**src/rtl/ps2_rx_hist.sv**
```systemverilog
// ps2_rx_hist: PS/2 keyboard receiver with byte history and seven-segment output.
//
// Synchronises kbclk/kbdata into clk, filters kbclk, and decodes 11-bit frames
// (start, 8 data bits LSB first, odd parity, stop). Accepted bytes are strobed
// out and shifted into a history register, which is shown as hex digits.
//
// Optional build macro PS2_BREAK_FILTER_EN: keeps 8'hF0 break prefixes and the
// byte following them out of the history, so the display shows make codes only.
//
// Ports:
//   clk        system clock
//   rst_n      asynchronous active-low reset
//   kbclk      raw PS/2 clock pin (asynchronous)
//   kbdata     raw PS/2 data pin (asynchronous)
//   byte_valid 1-cycle pulse, byte_data holds a newly accepted byte
//   byte_data  last accepted byte
//   frame_err  1-cycle pulse on parity, stop-bit or timeout error
//   hist       history, [7:0] newest byte, top byte oldest
//   disp       7-bit segment code per nibble of hist, digit k from hist[4k+3:4k]
module ps2_rx_hist #(
    parameter int unsigned DEB_CYCLES  = 8,
    parameter int unsigned HIST_BYTES  = 2,
    parameter int unsigned TIMEOUT_CYC = 50000
) (
    input  logic                      clk,
    input  logic                      rst_n,
    input  logic                      kbclk,
    input  logic                      kbdata,
    output logic                      byte_valid,
    output logic [7:0]                byte_data,
    output logic                      frame_err,
    output logic [8*HIST_BYTES-1:0]   hist,
    output logic [14*HIST_BYTES-1:0]  disp
);

    localparam int unsigned HistW = 8 * HIST_BYTES;
    localparam int unsigned TmoW  = $clog2(TIMEOUT_CYC);

    typedef enum logic [1:0] {StIdle, StData, StParity, StStop} state_e;

    // Active-high segments, bit order gfedcba.
    function automatic logic [6:0] hex7(input logic [3:0] n);
        unique case (n)
            4'h0: hex7 = 7'h3F;
            4'h1: hex7 = 7'h06;
            4'h2: hex7 = 7'h5B;
            4'h3: hex7 = 7'h4F;
            4'h4: hex7 = 7'h66;
            4'h5: hex7 = 7'h6D;
            4'h6: hex7 = 7'h7D;
            4'h7: hex7 = 7'h07;
            4'h8: hex7 = 7'h7F;
            4'h9: hex7 = 7'h6F;
            4'hA: hex7 = 7'h77;
            4'hB: hex7 = 7'h7C;
            4'hC: hex7 = 7'h39;
            4'hD: hex7 = 7'h5E;
            4'hE: hex7 = 7'h79;
            default: hex7 = 7'h71;
        endcase
    endfunction

    logic              kbclk_s1_q, kbclk_s2_q, kbdata_s1_q, kbdata_s2_q;
    logic              kbclk_f_q, kbclk_f_d;
    logic [7:0]        deb_cnt_q, deb_cnt_d;
    logic              strobe;
    state_e            state_q, state_d;
    logic [2:0]        bit_cnt_q, bit_cnt_d;
    logic [7:0]        shift_q, shift_d;
    logic              par_ok_q, par_ok_d;
    logic [TmoW-1:0]   tmo_cnt_q, tmo_cnt_d;
    logic              byte_valid_q, byte_valid_d;
    logic              frame_err_q, frame_err_d;
    logic [7:0]        byte_data_q, byte_data_d;
    logic [HistW-1:0]  hist_q, hist_d;
`ifdef PS2_BREAK_FILTER_EN
    logic              break_pending_q, break_pending_d;
`endif

    // Filtered clock follows the synchronised level only after it has differed
    // for DEB_CYCLES consecutive cycles; any return to agreement restarts.
    always_comb begin
        kbclk_f_d = kbclk_f_q;
        deb_cnt_d = '0;
        if (kbclk_s2_q != kbclk_f_q) begin
            if (deb_cnt_q == 8'(DEB_CYCLES - 1)) begin
                kbclk_f_d = kbclk_s2_q;
            end else begin
                deb_cnt_d = deb_cnt_q + 8'd1;
            end
        end
    end

    assign strobe = kbclk_f_q & ~kbclk_f_d;

    always_comb begin
        state_d      = state_q;
        bit_cnt_d    = bit_cnt_q;
        shift_d      = shift_q;
        par_ok_d     = par_ok_q;
        tmo_cnt_d    = '0;
        byte_valid_d = 1'b0;
        frame_err_d  = 1'b0;
        byte_data_d  = byte_data_q;
        hist_d       = hist_q;
`ifdef PS2_BREAK_FILTER_EN
        break_pending_d = break_pending_q;
`endif
        if (strobe) begin
            unique case (state_q)
                StIdle: begin
                    if (!kbdata_s2_q) begin
                        state_d   = StData;
                        bit_cnt_d = 3'd0;
                    end
                end
                StData: begin
                    shift_d[bit_cnt_q] = kbdata_s2_q;
                    bit_cnt_d          = bit_cnt_q + 3'd1;
                    if (bit_cnt_q == 3'd7) state_d = StParity;
                end
                StParity: begin
                    par_ok_d = ^{shift_q, kbdata_s2_q};
                    state_d  = StStop;
                end
                default: begin
                    state_d = StIdle;
                    if (kbdata_s2_q && par_ok_q) begin
                        byte_valid_d = 1'b1;
                        byte_data_d  = shift_q;
`ifdef PS2_BREAK_FILTER_EN
                        if (break_pending_q) begin
                            break_pending_d = 1'b0;
                        end else if (shift_q == 8'hF0) begin
                            break_pending_d = 1'b1;
                        end else begin
                            hist_d = HistW'({hist_q, shift_q});
                        end
`else
                        hist_d = HistW'({hist_q, shift_q});
`endif
                    end else begin
                        frame_err_d = 1'b1;
                    end
                end
            endcase
        end else if (state_q != StIdle) begin
            if (tmo_cnt_q == TmoW'(TIMEOUT_CYC - 1)) begin
                state_d     = StIdle;
                frame_err_d = 1'b1;
            end else begin
                tmo_cnt_d = tmo_cnt_q + 1'b1;
            end
        end
    end

    always_ff @(posedge clk or negedge rst_n) begin
        if (!rst_n) begin
            kbclk_s1_q   <= 1'b1;
            kbclk_s2_q   <= 1'b1;
            kbdata_s1_q  <= 1'b1;
            kbdata_s2_q  <= 1'b1;
            kbclk_f_q    <= 1'b1;
            deb_cnt_q    <= '0;
            state_q      <= StIdle;
            bit_cnt_q    <= '0;
            shift_q      <= '0;
            par_ok_q     <= 1'b0;
            tmo_cnt_q    <= '0;
            byte_valid_q <= 1'b0;
            frame_err_q  <= 1'b0;
            byte_data_q  <= '0;
            hist_q       <= '0;
`ifdef PS2_BREAK_FILTER_EN
            break_pending_q <= 1'b0;
`endif
        end else begin
            kbclk_s1_q   <= kbclk;
            kbclk_s2_q   <= kbclk_s1_q;
            kbdata_s1_q  <= kbdata;
            kbdata_s2_q  <= kbdata_s1_q;
            kbclk_f_q    <= kbclk_f_d;
            deb_cnt_q    <= deb_cnt_d;
            state_q      <= state_d;
            bit_cnt_q    <= bit_cnt_d;
            shift_q      <= shift_d;
            par_ok_q     <= par_ok_d;
            tmo_cnt_q    <= tmo_cnt_d;
            byte_valid_q <= byte_valid_d;
            frame_err_q  <= frame_err_d;
            byte_data_q  <= byte_data_d;
            hist_q       <= hist_d;
`ifdef PS2_BREAK_FILTER_EN
            break_pending_q <= break_pending_d;
`endif
        end
    end

    always_comb begin
        disp = '0;
        for (int k = 0; k < 2 * HIST_BYTES; k++) begin
            disp[7*k +: 7] = hex7(hist_q[4*k +: 4]);
        end
    end

    assign byte_valid = byte_valid_q;
    assign frame_err  = frame_err_q;
    assign byte_data  = byte_data_q;
    assign hist       = hist_q;

endmodule

```
**config.mk**
```make
export PLATFORM = asap7
export DESIGN_NAME = ps2_rx_hist
export DESIGN_NICKNAME = d
export VERILOG_FILES = /design/src/rtl/ps2_rx_hist.sv
export SDC_FILE = /design/constraint.sdc
export NUM_CORES = 1
export LEC_CHECK = 0
export BUFFER_PORTS_ARGS = -buffer_cell BUFx2_ASAP7_75t_R
export CORE_AREA = 2 2 14.1 14.3
export CORNER = TC
export CTS_BUF_LIST = BUFx16f_ASAP7_75t_R
export DETAILED_ROUTE_END_ITERATION = 8
export DIE_AREA = 0 0 16.1 16.3
export SYNTH_ARGS = -nofsm -noshare
export SYNTH_HDL_FRONTEND = slang
export SYNTH_SLANG_ARGS = --single-unit
```
**constraint.sdc**
```tcl
# times in ps, capacitances in fF
create_clock -name clk -period 300 [get_ports clk]
set_clock_uncertainty 20 [all_clocks]
set_input_delay 60 -clock clk [delete_from_list [all_inputs] [get_ports clk]]
set_output_delay 60 -clock clk [all_outputs]
set_load 10 [all_outputs]
```
==> flow_metrics.py, run 1 <==
metrics = {
    "run_status": {
        "status": "finished with violations",
        "violations": "negative setup slack",
    },
    "synthesis": {
        "ys_seq_elements": 61,
        "synth_ff_type": "DFFASRHQNx1",
        "netlist-cell-type-count": 31,
        "synthArstFlopShare_pct": 100,
        "synth_area_um2": 56.9,
        "yosysSeqAreaShare_pct": 40.6,
        "ys_warn_count": 1,
        "synthCells": 426,
        "syn_avg_cell_area_um2": 0.134,
    },
    "placed_design": {
        "dpl.hpwl_um": 890,
        "numPortBuffers": 57,
        "place_inst": 679,
        "place.gp.congestion": 0.537,
        "placed_area_um2": 72.0,
    },
    "pwr": {
        "internal-power_w": 0.000385,
        "pwr-share-seq_pct": 28.9,
        "leakage_nw": 95.9,
        "power_switching_w": 0.000142,
        "ir_worst_vdd_v": 0.00354,
        "switching_share_pct": 27.0,
        "power_density_nw_per_um2": 6470,
        "power_frac_clock_pct": 60.1,
        "p_comb_share_pct": 11.1,
    },
    "detailed_routing": {
        "vias": 4466,
        "firstDrtPassIters": 3,
        "routed_wl_um": 1170,
        "drtIter0Drc": 120,
        "drc": 0,
        "vias_per_cell": 6.19,
        "ant_nets": 0,
        "wire_per_inst_um": 1.63,
    },
    "global_route": {
        "grt_pass1_vias": 4125,
        "grt_usage_pct": 5.36,
        "grt_pass1_wl_um": 1910,
        "grt_max_degree": 26,
        "grt_overflow": 0,
    },
    "critical_path": {
        "cp-start-kind": "flop",
        "crit_path_end_kind": "output port",
        "arrival_ps": 258,
        "worstPathMaxFanout": 6,
        "r2r_setup_slack_ps": -8,
        "crit_type": "flop to output port",
        "crit_required_ps": 220,
    },
    "sta": {
        "hold_viol": 0,
        "period_share_pct": 113,
        "slew_viol_final": 0,
        "finalCriticalPeriod_ps": 338,
        "setup_tns_ps": -734,
        "setup_violations": 42,
        "relSlewSlack_pct": 58.7,
        "max_freq_ghz": 2.96,
        "finalWorstSetupSlack_ps": -38.0,
        "tightestPinTransition_ps": 132,
        "rsz0062_at_grt": "yes",
    },
    "clock_network": {
        "cts_tree": "done",
        "clock_latency_ps": 47,
        "clockBufferDepth": 2,
        "cts_buffers": 9,
        "htree_levels": 3,
        "cts_sinks": 61,
        "root_buffer": "BUFx16f",
        "clkSlewWorstSetupHoldPaths_ps": 10,
    },
    "floorplanning": {
        "io_pins": 58,
        "start_util_pct": 39.8,
        "coreArea_um2": 143,
        "rows": 44,
        "fp.dieW_um": 16.1,
        "dieArea_um2": 262,
        "fp.dieH_um": 16.3,
    },
    "finish": {
        "stdcell_area_um2": 81.5,
        "syn_to_final_growth_pct": 43.0,
        "final_nets": 634,
        "diodes": 0,
        "final_cell_mix": "BUFx3 (91), DFFASRHQNx1 (61), TIEHIx1 (61), OA21x2 (44), BUFx6f (42)",
        "fin_cells": 722,
        "final_layout_size_suffix_gt1_share_pct": 49.2,
        "layout_commonest_cell": "BUFx3",
    },
    "job": {
        "maxCapViolCount": 0,
    },
    "min_path": {
        "holdCritPathClass": "primary input to async pin",
    },
}
[layout make-up]
cell class,count,area [um2]
Tie cell,61,2.67
Sequential cell,61,23.1
Clock buffer,9,2.89
Tap cell,88,2.57
Timing Repair Buffer,165,16.9
Clock inverter,6,0.321
Inverter,41,2.25
Multi-Input combinational cell,291,30.8
Fill cell,751,61.6
[through the flow]
stage | util (%) | hold WS (ps) | setup WS (ps) | total power [W]
floorplan | - | 13.3 | -33.6 | 0.000191
global placement | 50.3 | 27.0 | -6.39 | 0.000208
detailed placement | 50.3 | 27.5 | -10.4 | 0.000209
CTS | 56.1 | 11.8 | -36.9 | 0.000529
global route | 56.9 | 9.45 | -47.8 | 0.000542
finish | 56.9 | 7.53 | -38.0 | 0.000527
[power by group through the flow]
stage                     combinational, W  clock (W)  sequential (W)
after floorplan                  0.0000323          0        0.000159
after global placement           0.0000539          0        0.000154
after detailed placement         0.0000543          0        0.000155
after CTS                        0.0000570   0.000320        0.000152
after global routing             0.0000615   0.000328        0.000153
final                            0.0000583   0.000317        0.000152
[cell usage after synthesis, types with 11 or more instances]
| master | instances | area share [%] |
|---|---|---|
| AND2x2 | 22 | 3.4 |
| AND3x1 | 23 | 3.5 |
| AO21x1 | 22 | 3.4 |
| BUFx2 | 30 | 3.8 |
| DFFASRHQNx1 | 61 | 41 |
| INVx1 | 41 | 3.1 |
| NAND2x1 | 52 | 8.0 |
| NOR2x1 | 20 | 3.1 |
| OA21x2 | 44 | 7.9 |
| OR3x1 | 19 | 2.9 |
| XNOR2x2 | 11 | 3.1 |
[critical path, cell delays in order, from the launching register on]
cell and delay, ps:
DFFASRHQNx1 76, INVx2 14, OR3x1 33, OA211x2 37
AO21x1 25, BUFx6f 23
[cells by family after synthesis]
logic type / after synthesis / share of synthesized area, %
adders and majority gates: 4 / 0.922
other: 1 / 0.0768
buffers and inverters: 74 / 7.65
DFF: 61 / 40.6
AOI/OAI and AO/OA: 99 / 18.4
and+or+nand+nor: 169 / 27.3
xor gates and xnor gates: 18 / 5.09
[timing repair]
item | in CTS | in global routing
hold buffers | 2 | 0
pin swaps | 37 | 22
gates resized for setup | 110 | 8
endpoints found under the hold margin | 2 | 0
gates cloned | 0 | 1
setup buffers | 17 | 9
setup endpoints to repair | 49 | 66
[flip-flops by register name (all words and copies together), names as in the netlist]
signal,cells
byte_data,7
kbdata_s1_q,1
shift_q,8
kbdata_s2_q,1
kbclk_f_q,1
par_ok_q,1
bit_cnt_q,3
byte_valid,1
tmo_cnt_q,16
kbclk_s2_q,1
state_q,2
deb_cnt_q,8
kbclk_s1_q,1
hist,9
frame_err,1
[path summary, 6_finish.rpt]
check / to / from / cells after the start
setup reg to reg: shift_q[6]$_DFFE_PN0P_ / deb_cnt_q[0]$_DFF_PN0_ / 6
hold / removal: tmo_cnt_q[10]$_DFF_PN0_ / rst_n / 1
hold reg to reg: kbclk_s2_q$_DFF_PN1_ / kbclk_s1_q$_DFF_PN1_ / 1
min in group clk: kbclk_s1_q$_DFF_PN1_ / kbclk / 2
setup / recovery: disp[17] / hist[11]$_DFFE_PN0P_ / 5
max in group asynchronous: hist[10]$_DFFE_PN0P_ / rst_n / 2
[routing by layer]
| layer | track usage [%] | vias up | wire length [um] |
|---|---|---|---|
| M1 | - | 1781 | - |
| M2 | 11.6 | 2475 | 456 |
| M3 | 11.5 | 170 | 623 |
| M4 | 1.42 | 40 | 66 |
| M5 | 1.27 | 0 | 27 |
| M6 | 0 | 0 | 0 |
| M7 | 0 | - | 0 |
Note: power is estimated with default switching activity, not from simulation.
==> inputs of run 2 (changes only) <==
--- a/config.mk
+++ b/config.mk
@@ -11,6 +11,8 @@
 export CTS_BUF_LIST = BUFx16f_ASAP7_75t_R
 export DETAILED_ROUTE_END_ITERATION = 8
 export DIE_AREA = 0 0 16.1 16.3
+export GPL_ROUTABILITY_DRIVEN = 0
+export RECOVER_POWER = 50
 export SYNTH_ARGS = -nofsm -noshare
 export SYNTH_HDL_FRONTEND = slang
 export SYNTH_SLANG_ARGS = --single-unit
==> flow_metrics.py, run 2 (synthesis gave the netlist of run 1 again) <==
metrics = {
    "finish": {
        "layout_commonest_cell": "BUFx3",
        "syn_to_final_growth_pct": 42.9,
        "final_nets": 634,
        "diodes": 0,
        "stdcell_area_um2": 81.4,
        "multi_input_area_um2": 30.8,
        "final_cell_mix": "BUFx3 (89), DFFASRHQNx1 (61), TIEHIx1 (61), OA21x2 (44)",
        "final_layout_size_suffix_gt1_share_pct": 49.2,
        "largest_reg_flops": 16,
        "seqCellArea_um2": 23.1,
        "regMostFlops": "tmo_cnt_q",
        "fill_cells": 755,
    },
    "job": {
        "maxCapViolCount": 0,
    },
    "placed_design": {
        "placed_area_um2": 72.0,
        "dpl.hpwl_um": 890,
        "numPortBuffers": 57,
    },
    "global_route": {
        "grt.m2_usage_pct": 11.6,
        "grt_use_m4_pct": 1.42,
        "grt_pass1_vias": 4125,
        "grt_pass1_wl_um": 1910,
        "grt_overflow": 0,
        "grt_max_degree": 26,
        "grt_usage_pct": 5.36,
        "m3_usage_pct": 11.5,
        "grt.busiest_layer": "M2",
    },
    "clock_network": {
        "cts_buffers": 9,
        "htree_levels": 3,
        "clock_latency_ps": 47,
        "clkSlewWorstSetupHoldPaths_ps": 10,
        "root_buffer": "BUFx16f",
        "clockBufferDepth": 2,
        "cts_sinks": 61,
        "cts_tree": "done",
    },
    "sta": {
        "tightestPinTransition_ps": 127,
        "setup_violations": 42,
        "rsz0062_at_grt": "yes",
        "period_share_pct": 113,
        "finalWorstSetupSlack_ps": -38.0,
        "hold_viol": 0,
        "finalCriticalPeriod_ps": 338,
        "slew_viol_final": 0,
        "max_freq_ghz": 2.96,
        "relSlewSlack_pct": 60.4,
    },
    "critical_path": {
        "crit_type": "flop to output port",
        "r2r_start": "deb_cnt_q[0]$_DFF_PN0_",
        "cp-start-kind": "flop",
        "r2r_setup_slack_ps": -8,
        "crit_path_end_kind": "output port",
        "arrival_ps": 258,
        "crit_required_ps": 220,
        "reg2reg_to": "shift_q[6]$_DFFE_PN0P_",
        "slowest_delay_ps": 76,
        "worstPathMaxFanout": 6,
        "crit_chain": "INVx2 -> OR3x1 -> OA211x2 -> AO21x1 -> BUFx6f",
        "critical_path.slowest_cell": "DFFASRHQNx1",
        "worstRegToRegCells": 6,
    },
    "pwr": {
        "power_density_nw_per_um2": 6470,
        "ir_worst_vdd_v": 0.00354,
        "finalPower_w": 0.000527,
        "leakage_nw": 95.7,
    },
    "detailed_routing": {
        "firstDrtPassIters": 3,
        "ant_nets": 0,
        "drc": 0,
        "drtIter0Drc": 120,
        "wire_per_inst_um": 1.63,
        "vias": 4465,
        "routed_wl_um": 1180,
        "vias_per_cell": 6.18,
    },
    "run_status": {
        "status": "finished with violations",
        "violations": "negative setup slack",
    },
    "floorplanning": {
        "io_pins": 58,
        "fp.dieW_um": 16.1,
        "fp.dieH_um": 16.3,
        "start_util_pct": 39.8,
        "rows": 44,
        "coreArea_um2": 143,
        "dieArea_um2": 262,
    },
    "min_path": {
        "holdCritPathClass": "primary input to async pin",
    },
}
## run 2: cell count changes in the layout (fill, tap and decap cells not counted)
cell    delta
BUFx2      +3
BUFx6f     -1
BUFx3      -2
## run 2: what timing repair did
action	4_1_cts	5_1_grt
endpoints found under the hold margin	2	0
cloned	0	1
pin swaps	37	22
setup buffers	17	9
hold buffers	2	0
gates resized for setup	110	8
setup endpoints to repair	49	66
## run 2: area by class of cell
type,count,share of cell area (%)
Sequential cell,61,28.4
Tap cell,88,3.15
Clock buffer,9,3.55
Clock inverter,6,0.394
Tie cell,61,3.28
Inverter,41,2.76
Multi-Input combinational cell,291,37.8
Timing Repair Buffer,165,20.6
## run 2: how the worst max path moves through the flow
stage,startpoint,end,slack [ps],cells after the start
3_3_place_gp,deb_cnt_q[0]$_DFF_PN0_,shift_q[5]$_DFFE_PN0P_,-6,6
4_1_cts,hist[11]$_DFFE_PN0P_,disp[17],-37,5
5_1_grt,hist[11]$_DFFE_PN0P_,disp[17],-48,5
2_1_floorplan,deb_cnt_q[0]$_DFF_PN0_,hist[15]$_DFFE_PN0P_,-34,8
6_report,hist[11]$_DFFE_PN0P_,disp[17],-38,5
3_5_place_dp,deb_cnt_q[2]$_DFF_PN0_,shift_q[5]$_DFFE_PN0P_,-10,6
## run 2: report_power, final
| group | internal (W) | switching, W | leakage (nW) | total, W |
|---|---|---|---|---|
| combinational | 0.0000270 | 0.0000307 | 82.1 | 0.0000578 |
| clock | 0.000209 | 0.000108 | 4.86 | 0.000317 |
| sequential | 0.000148 | 0.00000409 | 8.76 | 0.000152 |
## run 2: per-layer routing
metal  share of wire (%)  routed length, um
M7                     0                  0
M6                     0                  0
M5                   2.3                 27
M4                   5.6                 66
M3                    53                624
M2                    39                456
## run 2: per-stage QoR
stage | worst slack [ps] | utilization (%) | setup TNS [ps] | hold slack (ps) | std cells
6_report | -38.0 | 56.9 | -734 | 6.85 | 722
5_1_grt | -47.8 | 56.9 | -1150 | 9.45 | 722
4_1_cts | -36.9 | 56.1 | -769 | 11.8 | 713
3_5_place_dp | -10.4 | 50.3 | -19.8 | 27.5 | 679
3_3_place_gp | -6.39 | 50.3 | -8.53 | 27.0 | 679
2_1_floorplan | -33.6 | - | -437 | 13.3 | 486
## run 2: critical path: cells and delay by family, from the launching register on
family,cells,cell delay (ps)
DFF,1,76
and+or+nand+nor,1,33
AOI/OAI and AO/OA,2,62
buffers and inverters,2,37
==> inputs of run 3 (changes only) <==
--- a/config.mk
+++ b/config.mk
@@ -6,13 +6,18 @@
 export NUM_CORES = 1
 export LEC_CHECK = 0
 export BUFFER_PORTS_ARGS = -buffer_cell BUFx2_ASAP7_75t_R
+export CELL_PAD_IN_SITES_DETAIL_PLACEMENT = 0
+export CELL_PAD_IN_SITES_GLOBAL_PLACEMENT = 1
 export CORE_AREA = 2 2 14.1 14.3
 export CORNER = TC
 export CTS_BUF_LIST = BUFx16f_ASAP7_75t_R
 export DETAILED_ROUTE_END_ITERATION = 8
 export DIE_AREA = 0 0 16.1 16.3
 export GPL_ROUTABILITY_DRIVEN = 0
+export PLACE_DENSITY_LB_ADDON = 0.1
 export RECOVER_POWER = 50
+export SETUP_SLACK_MARGIN = 20.0
+export SLEW_MARGIN = 20
 export SYNTH_ARGS = -nofsm -noshare
 export SYNTH_HDL_FRONTEND = slang
 export SYNTH_SLANG_ARGS = --single-unit
==> flow_metrics.py, run 3 (synthesis gave the netlist of run 1 again) <==
metrics = {
    "detailed_routing": {
        "routed_wl_um": 1250,
        "firstDrtPassIters": 2,
        "top_layer_used": "M5",
        "wire_per_inst_um": 1.71,
        "vias_per_cell": 6.18,
        "drtIter0Drc": 94,
        "wl_m2_um": 499,
        "drc": 0,
        "wl_m3_um": 638,
        "vias": 4508,
        "ant_nets": 0,
        "route.m4.wl_um": 71,
    },
    "critical_path": {
        "crit_buf_inv": 1,
        "worstPathMaxFanout": 5,
        "cp.depth": 5,
        "arrival_ps": 264,
        "crit_path_end_kind": "output port",
        "worstRegToRegCells": 6,
        "crit_type": "flop to output port",
        "r2r_setup_slack_ps": -12,
        "slowest_delay_ps": 83,
        "critical_path.slowest_cell": "DFFASRHQNx1",
        "critPathTopFamily": "simple AND/OR/NAND/NOR gates",
        "cp-start-kind": "flop",
        "crit_required_ps": 220,
        "crit_chain": "AND2x2 -> OA21x2 -> OR3x1 -> NAND2x2 -> BUFx6f",
    },
    "run_status": {
        "status": "finished with violations",
        "violations": "negative setup slack",
    },
    "clock_network": {
        "root_buffer": "BUFx16f",
        "cts_buffers": 9,
        "clkSlewWorstSetupHoldPaths_ps": 10,
        "clockBufferDepth": 2,
        "cts_sinks": 61,
        "cts_tree": "done",
        "clock_latency_ps": 48,
        "htree_levels": 3,
    },
    "global_route": {
        "grt_max_degree": 25,
        "grt_usage_pct": 5.83,
        "grt_pass1_vias": 4271,
        "grt_pass1_wl_um": 2040,
        "grt_overflow": 0,
    },
    "pwr": {
        "finalPower_w": 0.000537,
        "p_comb_share_pct": 11.7,
        "leakage_nw": 105,
        "pwr-share-seq_pct": 28.4,
        "power_switching_w": 0.000148,
        "power_density_nw_per_um2": 6320,
        "switching_share_pct": 27.5,
        "internal-power_w": 0.000390,
        "power_frac_clock_pct": 59.9,
        "ir_worst_vdd_v": 0.00295,
    },
    "finish": {
        "stdcell_area_um2": 85.0,
        "final_cell_mix": "BUFx3 (85), DFFASRHQNx1 (61), TIEHIx1 (61), BUFx6f (57), OA21x2 (44)",
        "fill_cells": 771,
        "syn_to_final_growth_pct": 49.2,
        "final_core_util_pct": 59.4,
        "largest_reg_flops": 16,
        "regMostFlops": "tmo_cnt_q",
        "layout_commonest_cell": "BUFx3",
        "final_layout_size_suffix_gt1_share_pct": 51.2,
        "final_nets": 641,
        "diodes": 0,
    },
    "sta": {
        "slew_viol_final": 0,
        "hold_viol": 0,
        "relSlewSlack_pct": 65.2,
        "rsz0062_at_grt": "yes",
        "period_share_pct": 115,
        "max_freq_ghz": 2.91,
        "setup_violations": 36,
        "finalCriticalPeriod_ps": 344,
        "finalWorstSetupSlack_ps": -43.9,
        "tightestPinTransition_ps": 111,
    },
    "placed_design": {
        "dpl.hpwl_um": 891,
        "placed_area_um2": 71.6,
        "numPortBuffers": 57,
    },
    "floorplanning": {
        "fp.dieW_um": 16.1,
        "dieArea_um2": 262,
        "io_pins": 58,
        "rows": 44,
        "start_util_pct": 39.8,
        "coreArea_um2": 143,
        "fp.dieH_um": 16.3,
    },
    "min_path": {
        "holdCritPathClass": "primary input to async pin",
    },
    "job": {
        "maxCapViolCount": 0,
    },
}
run 3: cell count changes in the layout (fill, tap and decap cells not counted), sizes merged:
cell  delta
BUF      +6
INV      +1
OR2      +1
run 3: per-layer routing:
layer | vias to the layer above | global-route usage [%]
M6 | 0 | 0
M1 | 1798 | -
M3 | 171 | 12.0
M7 | - | 0
M5 | 0 | 1.72
M4 | 42 | 1.42
M2 | 2497 | 13.0
run 3: worst paths after layout:
path / start / end
worst min register to register: kbclk_s1_q$_DFF_PN1_ / kbclk_s2_q$_DFF_PN1_
worst max-delay path: hist[15]$_DFFE_PN0P_ / disp[21]
worst min-delay path: rst_n / tmo_cnt_q[7]$_DFF_PN0_
min in group clk: kbclk / kbclk_s1_q$_DFF_PN1_
worst max register to register: deb_cnt_q[2]$_DFF_PN0_ / shift_q[6]$_DFFE_PN0P_
max in group asynchronous: rst_n / byte_data[2]$_DFFE_PN0P_
run 3: stage by stage:
stage / setup TNS (ps) / worst slack (ps) / hold slack [ps] / instances
5_1_grt: -1076 / -48.8 / 10.2 / 730
2_1_floorplan: -415 / -33.2 / 13.3 / 486
4_1_cts: -751 / -45.4 / 9.30 / 718
3_3_place_gp: -16.8 / -4.87 / 26.8 / 667
3_5_place_dp: -28.1 / -6.31 / 27.5 / 667
6_report: -766 / -43.9 / 7.68 / 730
run 3: area by class of cell:
cell class	instances	area, um2	share of cell area [%]
Tap cell	88	2.57	3.02
Multi-Input combinational cell	292	31.8	37.5
Clock buffer	9	2.89	3.40
Tie cell	61	2.67	3.14
Inverter	41	2.64	3.11
Timing Repair Buffer	171	18.9	22.2
Clock inverter	7	0.408	0.480
Sequential cell	61	23.1	27.2
run 3: timing repair:
item / in CTS / in global routing
setup buffers: 30 / 12
endpoints found under the hold margin: 2 / 0
gates resized for setup: 141 / 41
setup endpoints to repair: 85 / 88
pin swaps: 55 / 34
hold buffers: 2 / 0
gates cloned: 3 / 1
run 3: power groups by stage:
stage	logic (W)	registers (W)	clock network [W]
2_1_floorplan	0.0000324	0.000159	0
6_report	0.0000627	0.000153	0.000322
5_1_grt	0.0000661	0.000153	0.000335
3_3_place_gp	0.0000526	0.000155	0
3_5_place_dp	0.0000528	0.000155	0
4_1_cts	0.0000569	0.000153	0.000325
